File: src/rtl/dmem_arbiter_if.sv
// Bundles both requester ports, the shared response data, the memory strobes and busy.
// Latency: pure wiring, no storage.
// Backpressure: requesters hold req level-high with stable fields until their one-cycle ack.
interface dmem_arbiter_if #(
    parameter int DATA_W = 32,
    parameter int ADDR_W = 32
);
    // Requester 0: core load/store path
    logic              m0_req;
    logic              m0_we;
    logic [ADDR_W-1:0] m0_addr;
    logic [DATA_W-1:0] m0_wdata;
    logic              m0_ack;
    logic              m0_err;

    // Requester 1: debug/loader port
    logic              m1_req;
    logic              m1_we;
    logic [ADDR_W-1:0] m1_addr;
    logic [DATA_W-1:0] m1_wdata;
    logic              m1_ack;
    logic              m1_err;

    // Shared read-data return, valid while either ack is high
    logic [DATA_W-1:0] rsp_rdata;

    // Data memory side
    logic              mem_memwrite;
    logic              mem_memread;
    logic [ADDR_W-1:0] mem_addr;
    logic [DATA_W-1:0] mem_wdata;
    logic [DATA_W-1:0] mem_rdata;

    logic              busy;

    // Environment side: requesters plus the memory array
    modport master (
        output m0_req, m0_we, m0_addr, m0_wdata,
        input  m0_ack, m0_err,
        output m1_req, m1_we, m1_addr, m1_wdata,
        input  m1_ack, m1_err,
        input  rsp_rdata,
        input  mem_memwrite, mem_memread, mem_addr, mem_wdata,
        output mem_rdata,
        input  busy
    );

    // Arbiter side
    modport slave (
        input  m0_req, m0_we, m0_addr, m0_wdata,
        output m0_ack, m0_err,
        input  m1_req, m1_we, m1_addr, m1_wdata,
        output m1_ack, m1_err,
        output rsp_rdata,
        output mem_memwrite, mem_memread, mem_addr, mem_wdata,
        input  mem_rdata,
        output busy
    );
endinterface

File: src/rtl/dmem_arbiter.sv
// Round-robin two-port arbiter/sequencer in front of the word-addressed data memory.
// Latency: 3 cycles from the IDLE sample of a request to its ack (IDLE, ACCESS, RESP).
// Backpressure: a losing or late requester simply keeps req high; fields are sampled only in IDLE.
module dmem_arbiter #(
    parameter int DATA_W    = 32,
    parameter int ADDR_W    = 32,
    parameter int MEM_WORDS = 64
) (
    input  logic          clk,
    input  logic          reset,
    dmem_arbiter_if.slave bus
);

    // Word index width: byte address with the two byte-lane bits dropped
    localparam int IDX_W = ADDR_W - 2;
    localparam logic [IDX_W-1:0] MEM_LIMIT = IDX_W'(MEM_WORDS);

    typedef enum logic [1:0] {
        ST_IDLE   = 2'd0,
        ST_ACCESS = 2'd1,
        ST_RESP   = 2'd2
    } state_t;

    state_t            state_q, state_d;
    logic              last_grant_q, last_grant_d;
    logic              owner_q, owner_d;
    logic              we_q, we_d;
    logic [IDX_W-1:0]  idx_q, idx_d;
    logic [DATA_W-1:0] wdata_q, wdata_d;
    logic              err_q, err_d;
    logic [DATA_W-1:0] rsp_q, rsp_d;

    // Arbitration result and the selected requester's fields
    logic              gnt_any;
    logic              gnt1;
    logic              sel_we;
    logic [ADDR_W-1:0] sel_addr;
    logic [DATA_W-1:0] sel_wdata;
    logic              sel_err;

    // Round-robin pick: on contention the requester that did not win last time goes next
    always_comb begin
        gnt_any   = bus.m0_req | bus.m1_req;
        gnt1      = bus.m1_req & (~bus.m0_req | ~last_grant_q);
        sel_we    = gnt1 ? bus.m1_we    : bus.m0_we;
        sel_addr  = gnt1 ? bus.m1_addr  : bus.m0_addr;
        sel_wdata = gnt1 ? bus.m1_wdata : bus.m0_wdata;
        // Misaligned byte address or word index past the end of the array
        sel_err   = (sel_addr[1:0] != 2'b00) | (sel_addr[ADDR_W-1:2] >= MEM_LIMIT);
    end

    // State register and latched transaction context
    always_ff @(posedge clk or posedge reset) begin
        if (reset) begin
            state_q      <= ST_IDLE;
            last_grant_q <= 1'b1;
            owner_q      <= 1'b0;
            we_q         <= 1'b0;
            idx_q        <= '0;
            wdata_q      <= '0;
            err_q        <= 1'b0;
            rsp_q        <= '0;
        end else begin
            state_q      <= state_d;
            last_grant_q <= last_grant_d;
            owner_q      <= owner_d;
            we_q         <= we_d;
            idx_q        <= idx_d;
            wdata_q      <= wdata_d;
            err_q        <= err_d;
            rsp_q        <= rsp_d;
        end
    end

    // Next-state: latch the winner in IDLE, capture read data at the end of ACCESS,
    // and record the owner as last grant when the response retires
    always_comb begin
        state_d      = state_q;
        last_grant_d = last_grant_q;
        owner_d      = owner_q;
        we_d         = we_q;
        idx_d        = idx_q;
        wdata_d      = wdata_q;
        err_d        = err_q;
        rsp_d        = rsp_q;

        case (state_q)
            ST_IDLE: begin
                if (gnt_any) begin
                    owner_d = gnt1;
                    we_d    = sel_we;
                    idx_d   = sel_addr[ADDR_W-1:2];
                    wdata_d = sel_wdata;
                    err_d   = sel_err;
                    state_d = ST_ACCESS;
                end
            end
            ST_ACCESS: begin
                // Writes and faulted accesses return zero so stale data never leaks out
                rsp_d   = (~we_q & ~err_q) ? bus.mem_rdata : '0;
                state_d = ST_RESP;
            end
            ST_RESP: begin
                last_grant_d = owner_q;
                state_d      = ST_IDLE;
            end
            default: begin
                state_d = ST_IDLE;
            end
        endcase
    end

    // Outputs: memory strobes only in ACCESS, ack/err only in RESP, everything else zero
    always_comb begin
        bus.mem_memwrite = 1'b0;
        bus.mem_memread  = 1'b0;
        bus.mem_addr     = '0;
        bus.mem_wdata    = '0;
        bus.m0_ack       = 1'b0;
        bus.m0_err       = 1'b0;
        bus.m1_ack       = 1'b0;
        bus.m1_err       = 1'b0;
        bus.rsp_rdata    = rsp_q;
        bus.busy         = (state_q != ST_IDLE);

        if (state_q == ST_ACCESS) begin
            bus.mem_addr     = {2'b00, idx_q};
            bus.mem_wdata    = wdata_q;
            bus.mem_memwrite = we_q & ~err_q;
            bus.mem_memread  = ~we_q & ~err_q;
        end

        if (state_q == ST_RESP) begin
            if (owner_q) begin
                bus.m1_ack = 1'b1;
                bus.m1_err = err_q;
            end else begin
                bus.m0_ack = 1'b1;
                bus.m0_err = err_q;
            end
        end
    end

endmodule

File: src/flat_wrapper.sv
// flat-port wrapper written by rule: the top's interface ports become plain ports
module dmem_arbiter_flat 
#(
    parameter int DATA_W    = 32,
    parameter int ADDR_W    = 32,
    parameter int MEM_WORDS = 64
)
  (clk, reset, bus_m0_req, bus_m0_we, bus_m0_addr, bus_m0_wdata, bus_m0_ack, bus_m0_err, bus_m1_req, bus_m1_we, bus_m1_addr, bus_m1_wdata, bus_m1_ack, bus_m1_err, bus_rsp_rdata, bus_mem_memwrite, bus_mem_memread, bus_mem_addr, bus_mem_wdata, bus_mem_rdata, bus_busy);
  dmem_arbiter_if #(.DATA_W(DATA_W), .ADDR_W(ADDR_W)) bus_i ();
  input  logic clk;
  input  logic reset;
  input wire logic [$bits(bus_i.m0_req)-1:0] bus_m0_req;
  input wire logic [$bits(bus_i.m0_we)-1:0] bus_m0_we;
  input wire logic [$bits(bus_i.m0_addr)-1:0] bus_m0_addr;
  input wire logic [$bits(bus_i.m0_wdata)-1:0] bus_m0_wdata;
  output wire logic [$bits(bus_i.m0_ack)-1:0] bus_m0_ack;
  output wire logic [$bits(bus_i.m0_err)-1:0] bus_m0_err;
  input wire logic [$bits(bus_i.m1_req)-1:0] bus_m1_req;
  input wire logic [$bits(bus_i.m1_we)-1:0] bus_m1_we;
  input wire logic [$bits(bus_i.m1_addr)-1:0] bus_m1_addr;
  input wire logic [$bits(bus_i.m1_wdata)-1:0] bus_m1_wdata;
  output wire logic [$bits(bus_i.m1_ack)-1:0] bus_m1_ack;
  output wire logic [$bits(bus_i.m1_err)-1:0] bus_m1_err;
  output wire logic [$bits(bus_i.rsp_rdata)-1:0] bus_rsp_rdata;
  output wire logic [$bits(bus_i.mem_memwrite)-1:0] bus_mem_memwrite;
  output wire logic [$bits(bus_i.mem_memread)-1:0] bus_mem_memread;
  output wire logic [$bits(bus_i.mem_addr)-1:0] bus_mem_addr;
  output wire logic [$bits(bus_i.mem_wdata)-1:0] bus_mem_wdata;
  input wire logic [$bits(bus_i.mem_rdata)-1:0] bus_mem_rdata;
  output wire logic [$bits(bus_i.busy)-1:0] bus_busy;
  assign bus_i.m0_req = bus_m0_req;
  assign bus_i.m0_we = bus_m0_we;
  assign bus_i.m0_addr = bus_m0_addr;
  assign bus_i.m0_wdata = bus_m0_wdata;
  assign bus_m0_ack = bus_i.m0_ack;
  assign bus_m0_err = bus_i.m0_err;
  assign bus_i.m1_req = bus_m1_req;
  assign bus_i.m1_we = bus_m1_we;
  assign bus_i.m1_addr = bus_m1_addr;
  assign bus_i.m1_wdata = bus_m1_wdata;
  assign bus_m1_ack = bus_i.m1_ack;
  assign bus_m1_err = bus_i.m1_err;
  assign bus_rsp_rdata = bus_i.rsp_rdata;
  assign bus_mem_memwrite = bus_i.mem_memwrite;
  assign bus_mem_memread = bus_i.mem_memread;
  assign bus_mem_addr = bus_i.mem_addr;
  assign bus_mem_wdata = bus_i.mem_wdata;
  assign bus_i.mem_rdata = bus_mem_rdata;
  assign bus_busy = bus_i.busy;
  dmem_arbiter #(.DATA_W(DATA_W), .ADDR_W(ADDR_W), .MEM_WORDS(MEM_WORDS)) u_core (.clk(clk), .reset(reset), .bus(bus_i));
endmodule
File: config.mk
export PLATFORM = asap7
export DESIGN_NAME = dmem_arbiter_flat
export DESIGN_NICKNAME = d
export VERILOG_FILES = /design/src/rtl/dmem_arbiter_if.sv /design/src/rtl/dmem_arbiter.sv /design/src/flat_wrapper.sv
export SDC_FILE = /design/constraint.sdc
export NUM_CORES = 1
export LEC_CHECK = 0
export CORE_MARGIN = 1
export CORE_UTILIZATION = 45
export CORNER = TC
export DETAILED_ROUTE_END_ITERATION = 12
export DONT_BUFFER_PORTS = 1
export GPL_ROUTABILITY_DRIVEN = 0
export SYNTH_ARGS = -nofsm -noshare
export SYNTH_HDL_FRONTEND = slang
export SYNTH_SLANG_ARGS = --single-unit
File: constraint.sdc
# times in ps, capacitances in fF
create_clock -name clk -period 1150 [get_ports clk]
set_input_delay 230 -clock clk [delete_from_list [all_inputs] [get_ports clk]]
set_output_delay 230 -clock clk [all_outputs]
set_load 5 [all_outputs]
==> results of run 1 <==
==> state kept, by name, indices dropped and copies added (netlist names) <==
signal,flops
u_core.bus.rsp_rdata,32
u_core.err_q,1
u_core.owner_q,1
u_core.wdata_q,32
u_core.we_q,1
u_core.idx_q,30
u_core.last_grant_q,1
u_core.state_q,2
==> worst max-delay path by stage <==
stage	endpoint	start	slack, ps
floorplan	u_core.last_grant_q	reset	539
global placement	u_core.err_q	bus_m1_req	568
detailed placement	u_core.err_q	bus_m1_req	559
CTS	bus_mem_addr[11]	u_core.state_q[0]	578
global route	bus_mem_addr[21]	u_core.state_q[0]	551
finish	bus_mem_addr[21]	u_core.state_q[0]	524
==> cells by family after synthesis <==
logic type | Yosys count | synth area share (%)
compound gates | 174 | 25.9
buf+inv | 155 | 11.1
simple gates | 150 | 16.4
flops | 100 | 46.4
other cells | 2 | 0.107
==> per-layer routing <==
layer  vias to the layer above  routed length [um]  track usage, %
M7                           -                   0               0
M6                           0                   0               0
M5                           0                 174            5.68
M4                         158                 280            5.64
M3                         513                 755            15.1
M2                        3002                 650            20.1
M1                        1939                   -               -
==> area by class of cell <==
class	instances	area, um^2	area share (%)
well taps	98	2.86	3.27
repair buffers	4	0.408	0.467
flip-flops and latches	100	37.9	43.4
inverters	109	4.91	5.63
tie cells	102	4.46	5.11
clock inverters	7	1.33	1.52
clock buffers	9	0.919	1.05
multi-input cells	324	34.5	39.5
==> critical path, stage by stage (launching register included) <==
cell	delay, ps
DFFASRHQNx1	77
INVx1	23
NAND2x1	21
BUFx6f	49
NOR2x1	81
==> synthesized netlist by cell type, drive strengths merged <==
library cell  instances
AND2                  4
AND3                  5
AO21                  2
AO211                 4
AO22                 32
AO221                 1
AO32                  1
AOI21                61
BUF                  46
DFFASRHQN           100
INV                 109
NAND2                63
NOR2                 62
OA21                  8
OA211                63
OA22                  1
OAI21                 1
OR3                   3
OR4                  11
OR5                   2
TIEHI                 1
TIELO                 1
==> through the flow <==
step,worst slack [ps],hold WS [ps]
5_1_grt,551,59.5
3_5_place_dp,559,60.0
6_report,524,57.7
3_3_place_gp,568,59.7
4_1_cts,578,58.5
2_1_floorplan,539,58.2
==> power by group through the flow <==
stage               sequential (mW)  combinational (mW)  clock, mW
finish                        0.176               0.207     0.0563
global route                  0.179               0.217     0.0609
CTS                           0.176               0.209     0.0579
detailed placement            0.179               0.209          0
global placement              0.179               0.207          0
floorplan                     0.175               0.207          0
==> impl_metrics.tcl, run 1 <==
set metrics [dict create \
    crit_required_ps 920 \
    initial_core_util_pct 46.1 \
    holdPathStages 1 \
    layout_common_cells "INVx1, DFFASRHQNx1, TIEHIx1" \
    p_sw_share_pct 49.7 \
    hold_viol 0 \
    coreArea_um2 177 \
    synth_area_per_cell_um2 0.140 \
    stdcell_count 753 \
    fp.dieH_um 15.5 \
    dieArea_um2 239 \
    hold_path_class "flop to flop" \
    drt_pass1_iterations 3 \
    finalInstanceArea_um2 87.3 \
    power_frac_seq_pct 40.0 \
    drv_slew 0 \
    ctsLongestPathBuffers 2 \
    wl_per_cell_um 2.47 \
    cts_buffers 9 \
    synth_cells 581 \
    synth_top_area_share_pct 46.4 \
    area_delta_synth_final_pct 7.00 \
    syn_area_um2 81.6 \
    final_common_cell "INVx1" \
    power.switching_uw 219 \
    period_share_pct 54.4 \
    cts_setup_buffers 0 \
    ys_warn_count 1 \
    routed_wl_mm 1.86 \
    die_w_um 15.5 \
    insertion_delay_ps 66 \
    clockPowerShare_pct 12.8 \
    r2r-end "u_core.err_q" \
    relSlewSlack_pct 15.8 \
    synth_area_leader_cell "DFFASRHQNx1" \
    max_freq_ghz 1.60 \
    cts_tree "done" \
    cts-htree-levels 3 \
    cts.sinks 100 \
    drive_above_1_share_pct 16.5 \
    r2r_cells 6 \
    diodes 0 \
    internal_power_uw 221 \
    p_total_uw 440 \
    rows 49 \
    hold_buffers 0 \
    netlist-cell-type-count 31 \
    grtUsageTotal_pct 9.24 \
    ff2ff_setup_slack_ps 654 \
    final_nets 816 \
    dr_total_vias 5612 \
    overflow 0 \
    viasPerCell 7.45 \
    setup_viol 0 \
    io_buffers 0 \
    finalCoreUtilization_pct 49.3 \
    skew_ps 4.74 \
    worst_pin_slew_ps 269 \
    grt_start_max_net_pins 94 \
    drc 0 \
    regToRegStartpoint "u_core.last_grant_q" \
    power.share.combinational_pct 47.2 \
    grt_pass1_vias 5172 \
    grt_pass1_wl_mm 2.80 \
    period_needed_ps 626 \
    cts_root_buffer "BUFx4" \
    critPathLaunchType "flop" \
    power_density_nw_per_um2 5040 \
    critPathArrivalTime_ps 396 \
    dp_cells 737 \
    fin_setup_tns_ps 0 \
    ios 269 \
    vdd_ir_drop_max_mv 1.49 \
    status "complete, no violations" \
    critPathKind "flop to primary output" \
    hold_end "u_core.idx_q[3]" \
    yosys_register_bits 100 \
    ctsResizeCount 0 \
    cp_max_fo 93 \
    dp.final_hpwl_mm 1.39 \
    ant_nets 0 \
    synthTopCellsByArea "DFFASRHQNx1, OA211x2, AOI21x1" \
    maxCapViolCount 0 \
    rsz0062_at_grt "no" \
    nFillCells 966 \
    p_leak_nw 49.5 \
    drt_iter0_drc 147 \
    postPlaceCellArea_um2 85.1 \
    ys_seq_area_share_pct 46.4 \
    min-delay-start "u_core.idx_q[3]" \
    clk_pin_slew_ps 33 \
    cp-end-kind "primary output" \
]
(Power assumes the default switching activity.)
==> inputs of run 2 (changes only) <==
Clock period 1150 ps to 563 ps, I/O delays scaled along.
==> run 2 against run 1 <==
  * Cell count is 0.27% higher
  * Critical endpoint is now bus_mem_addr[17]
  * Via count is 0.75% lower
  * Critical path depth increased by 1
  * Largest power group unchanged
  * Setup slack worse by 440 ps
==> impl_metrics.tcl, run 2 (synthesis results as in run 1) <==
set metrics [dict create \
    r2r_cells 6 \
    rows 49 \
    clockPowerShare_pct 13.1 \
    drt_iter0_drc 155 \
    ctsLongestPathBuffers 2 \
    status "complete, no violations" \
    worst_pin_slew_ps 216 \
    drt_pass1_iterations 2 \
    vdd_ir_drop_max_mv 2.18 \
    critPathKind "flop to primary output" \
    power_frac_seq_pct 39.5 \
    hold_end "u_core.bus.rsp_rdata[12]" \
    final_common_cell "INVx1" \
    drv_slew 0 \
    rsz0062_at_grt "no" \
    holdPathStages 1 \
    area_delta_synth_final_pct 7.25 \
    dp.final_hpwl_mm 1.41 \
    regToRegStartpoint "u_core.last_grant_q" \
    drive_above_1_share_pct 16.7 \
    diodes 0 \
    cts-htree-levels 3 \
    ios 269 \
    p_sw_share_pct 48.5 \
    internal_power_uw 469 \
    ant_nets 0 \
    crit_required_ps 450 \
    grtUsageTotal_pct 9.37 \
    grt_pass1_vias 5186 \
    drc 0 \
    initial_core_util_pct 46.1 \
    layout_common_cells "INVx1, DFFASRHQNx1, TIEHIx1" \
    maxCapViolCount 0 \
    overflow 0 \
    hold_viol 0 \
    relSlewSlack_pct 32.6 \
    skew_ps 4.52 \
    setup_viol 0 \
    cts_setup_buffers 0 \
    r2r-end "u_core.idx_q[29]" \
    p_leak_nw 51.1 \
    critPathArrivalTime_ps 369 \
    hold_buffers 0 \
    critPathLaunchType "flop" \
    min-delay-start "bus_mem_rdata[12]" \
    cts.sinks 100 \
    cp_max_fo 49 \
    power.share.combinational_pct 47.4 \
    period_needed_ps 482 \
    coreArea_um2 177 \
    power.switching_uw 442 \
    dieArea_um2 239 \
    final_nets 818 \
    period_share_pct 85.6 \
    hold_path_class "primary input to flop" \
    dr_total_vias 5570 \
    cts_root_buffer "BUFx4" \
    routed_wl_mm 1.90 \
    viasPerCell 7.38 \
    grt_pass1_wl_mm 2.82 \
    cts_buffers 9 \
    fin_setup_tns_ps 0 \
    die_w_um 15.5 \
    ff2ff_setup_slack_ps 170 \
    ctsResizeCount 0 \
    io_buffers 0 \
    fp.dieH_um 15.5 \
    grt_start_max_net_pins 94 \
    insertion_delay_ps 66 \
    wl_per_cell_um 2.51 \
    power_density_nw_per_um2 10400 \
    clk_pin_slew_ps 31 \
    cts_tree "done" \
    cp-end-kind "primary output" \
    finalCoreUtilization_pct 49.4 \
    max_freq_ghz 2.07 \
]
[run 2: changes by cell type in the layout (fill, tap and decap cells not counted)]
cell / before / now
BUFx24: 0 / 1
INVx3: 4 / 3
CKINVDCx5p33: 2 / 0
BUFx6f: 1 / 2
INVx5: 1 / 3
INVx4: 2 / 1
BUFx2: 0 / 1
BUFx10: 0 / 2
CKINVDCx6p67: 1 / 0
BUFx8: 0 / 1
BUFx3: 3 / 2
[run 2: worst max-delay path: stages (launching register included)]
cell	delay, ps
DFFASRHQNx1	77
INVx1	27
NAND2x1	18
BUFx6f	35
BUFx24	50
NOR2x1	52
[run 2: power by group through the flow]
| stage | registers [mW] | logic, mW | clock network (mW) |
|---|---|---|---|
| floorplan | 0.358 | 0.423 | 0 |
| global placement | 0.366 | 0.421 | 0 |
| detailed placement | 0.367 | 0.426 | 0 |
| CTS | 0.361 | 0.426 | 0.122 |
| global route | 0.365 | 0.452 | 0.128 |
| finish | 0.360 | 0.432 | 0.119 |
[run 2: through the flow]
| stage | area [um^2] | hold slack, ps | setup slack, ps | power (mW) | std cells |
|---|---|---|---|---|---|
| finish | 87.5 | 43.2 | 81.0 | 0.911 | 755 |
| global route | 87.5 | 37.1 | 66.6 | 0.946 | 755 |
| CTS | 87.1 | 41.3 | 108 | 0.909 | 754 |
| detailed placement | 85.4 | 60.1 | 179 | 0.793 | 738 |
| global placement | 85.4 | 59.6 | 184 | 0.787 | 738 |
| floorplan | 86.0 | 58.2 | 69.1 | 0.782 | 681 |
[run 2: area by class of cell]
| class | instances | area [um^2] |
|---|---|---|
| tie | 102 | 4.46 |
| tap | 98 | 2.86 |
| inverter | 109 | 4.91 |
| multi-input combinational | 324 | 34.5 |
| clock inverter | 4 | 0.379 |
| sequential | 100 | 37.9 |
| fill | 960 | 89.6 |
| clock buffer | 12 | 1.37 |
| timing repair buffer | 6 | 1.11 |
[run 2: worst max path at each step]
stage	start	to	slack [ps]	cells after the start
2_1_floorplan	reset	u_core.last_grant_q	69	1
3_3_place_gp	bus_m1_req	u_core.wdata_q[0]	184	6
3_5_place_dp	bus_m1_req	u_core.wdata_q[0]	179	6
4_1_cts	u_core.state_q[0]	bus_mem_addr[12]	108	4
5_1_grt	u_core.state_q[0]	bus_mem_addr[11]	67	5
6_report	u_core.state_q[0]	bus_mem_addr[17]	81	5
[run 2: routing by layer]
metal | vias up | track usage [%] | wire length, um
M3 | 486 | 15.7 | 789
M2 | 2991 | 19.9 | 648
M4 | 146 | 6.21 | 299
M6 | 2 | 0 | 0
M1 | 1943 | - | -
M5 | 2 | 5.20 | 160
M7 | - | 0 | 0
==> inputs of run 3 (changes only) <==
--- a/constraint.sdc
+++ b/constraint.sdc
@@ -4,2 +4,2 @@
 set_output_delay 112.6 -clock clk [all_outputs]
-set_load 5 [all_outputs]
+set_load 0.5 [all_outputs]
==> run 3 against run 2 <==
  * The flow now finishes with violations (max-slew violations)
  * Utilization decreased by 0.29 points
  * Critical path type unchanged
  * Global-route usage decreased by 0.12 points
  * Hold slack got worse by 1.3 ps
  * Largest cell class unchanged
  * Cell count decreased by 0.26%
==> impl_metrics.tcl, run 3 (synthesis results as in run 1) <==
set metrics [dict create \
    status "complete, but fails checks" \
    grt_start_max_net_pins 94 \
    coreArea_um2 177 \
    cts_setup_buffers 0 \
    wl_m3_um 774 \
    hold_viol 0 \
    overflow 0 \
    drt-m2-wl_um 639 \
    dp.final_hpwl_mm 1.41 \
    area_delta_synth_final_pct 6.63 \
    grtUsageTotal_pct 9.25 \
    fin_setup_tns_ps 0 \
    diodes 0 \
    rows 49 \
    viasPerCell 7.30 \
    ant_nets 0 \
    wl_per_cell_um 2.48 \
    ff2ff_setup_slack_ps 200 \
    insertion_delay_ps 65 \
    hold_path_class "primary input to flop" \
    rsz0062_at_grt "no" \
    initial_core_util_pct 46.1 \
    dp_cells 738 \
    drt_iter0_drc 160 \
    crit_required_ps 450 \
    worst_pin_slew_ps 382 \
    cts.sinks 100 \
    grt_pass1_vias 5244 \
    clk_pin_slew_ps 33 \
    ctsLongestPathBuffers 2 \
    critPathKind "flop to primary output" \
    regToRegStartpoint "u_core.last_grant_q" \
    routed_wl_mm 1.87 \
    dieArea_um2 239 \
    critPathLaunchType "flop" \
    final_nets 817 \
    power_density_nw_per_um2 9160 \
    route.m4.wl_um 298 \
    holdPathStages 1 \
    stdcell_count 753 \
    min-delay-start "bus_mem_rdata[9]" \
    skew_ps 4.16 \
    cts_tree "done" \
    final_common_cell "INVx1" \
    grt_pass1_wl_mm 2.82 \
    dr_total_vias 5498 \
    drv_slew 50 \
    cp_max_fo 93 \
    cts_root_buffer "BUFx4" \
    drc 0 \
    r2r-end "u_core.wdata_q[18]" \
    p_leak_nw 49.8 \
    cts_buffers 9 \
    period_needed_ps 501 \
    period_share_pct 88.9 \
    r2r_cells 6 \
    fp.dieH_um 15.5 \
    die_w_um 15.5 \
    violations "max-slew violations" \
    drt_pass1_iterations 4 \
    max_freq_ghz 2.00 \
    relSlewSlack_pct -19.4 \
    drive_above_1_share_pct 16.5 \
    layout_common_cells "INVx1, DFFASRHQNx1, TIEHIx1" \
    ios 269 \
    maxCapViolCount 0 \
    io_buffers 0 \
    vdd_ir_drop_max_mv 2.99 \
    setup_viol 0 \
    ctsResizeCount 0 \
    cp-end-kind "primary output" \
    cts-htree-levels 3 \
    critPathArrivalTime_ps 388 \
    hold_end "u_core.bus.rsp_rdata[9]" \
    hold_buffers 0 \
]
-- run 3: cell types whose count changed in the layout (fill, tap and decap cells not counted) --
cell / delta
INVx5: -3
BUFx10: -1
BUFx24: -1
BUFx3: +1
BUFx8: -1
CKINVDCx5p33: +1
INVx4: +1
INVx6: +1
-- run 3: worst max-delay path by stage --
stage                 startpoint                   to  cells after the start
2_1_floorplan              reset  u_core.last_grant_q                      1
3_3_place_gp          bus_m1_req       u_core.owner_q                      4
3_5_place_dp          bus_m1_req       u_core.owner_q                      4
4_1_cts        u_core.state_q[0]      bus_mem_addr[6]                      4
5_1_grt        u_core.state_q[0]      bus_mem_addr[2]                      4
6_report       u_core.state_q[0]      bus_mem_addr[6]                      4
-- run 3: layout make-up --
class                           count  area [um^2]
Tap cell                           98         2.86
Fill cell                         945         90.1
Multi-Input combinational cell    324         34.5
Timing Repair Buffer                5        0.554
Tie cell                          102         4.46
Clock buffer                       11         1.20
Clock inverter                      4        0.598
Inverter                          109         4.91
Sequential cell                   100         37.9
-- run 3: worst max-delay path, stage by stage, from the launching register on --
cell         delay (ps)
DFFASRHQNx1          76
INVx1                23
NAND2x1              21
BUFx6f               40
NOR2x1               44
-- run 3: power by group --
group / total (mW) / internal (mW) / switching (mW)
Combinational: 0.323 / 0.130 / 0.193
Sequential: 0.360 / 0.291 / 0.0693
Clock: 0.114 / 0.0424 / 0.0716
Total: 0.797 / 0.464 / 0.334
-- run 3: per-layer routing --
metal  vias up  track usage [%]  part of all wire, %
M6           0                0                    0
M2        2938             19.6                   34
M4         148             6.08                   16
M5           0             5.08                  8.4
M3         472             15.6                   41
M7           -                0                    0
M1        1940                -                    -
-- run 3: through the flow --
step / utilization (%) / total power, mW / hold WS, ps / setup WS, ps / area, um^2
2_1_floorplan: - / 0.674 / 58.2 / 69.1 / 86.0
4_1_cts: 49.1 / 0.799 / 40.8 / 143 / 87.0
5_1_grt: 49.1 / 0.830 / 38.4 / 71.6 / 87.0
6_report: 49.1 / 0.797 / 41.9 / 62.5 / 87.0
3_3_place_gp: 48.1 / 0.682 / 59.8 / 206 / 85.2
3_5_place_dp: 48.1 / 0.688 / 60.1 / 204 / 85.2
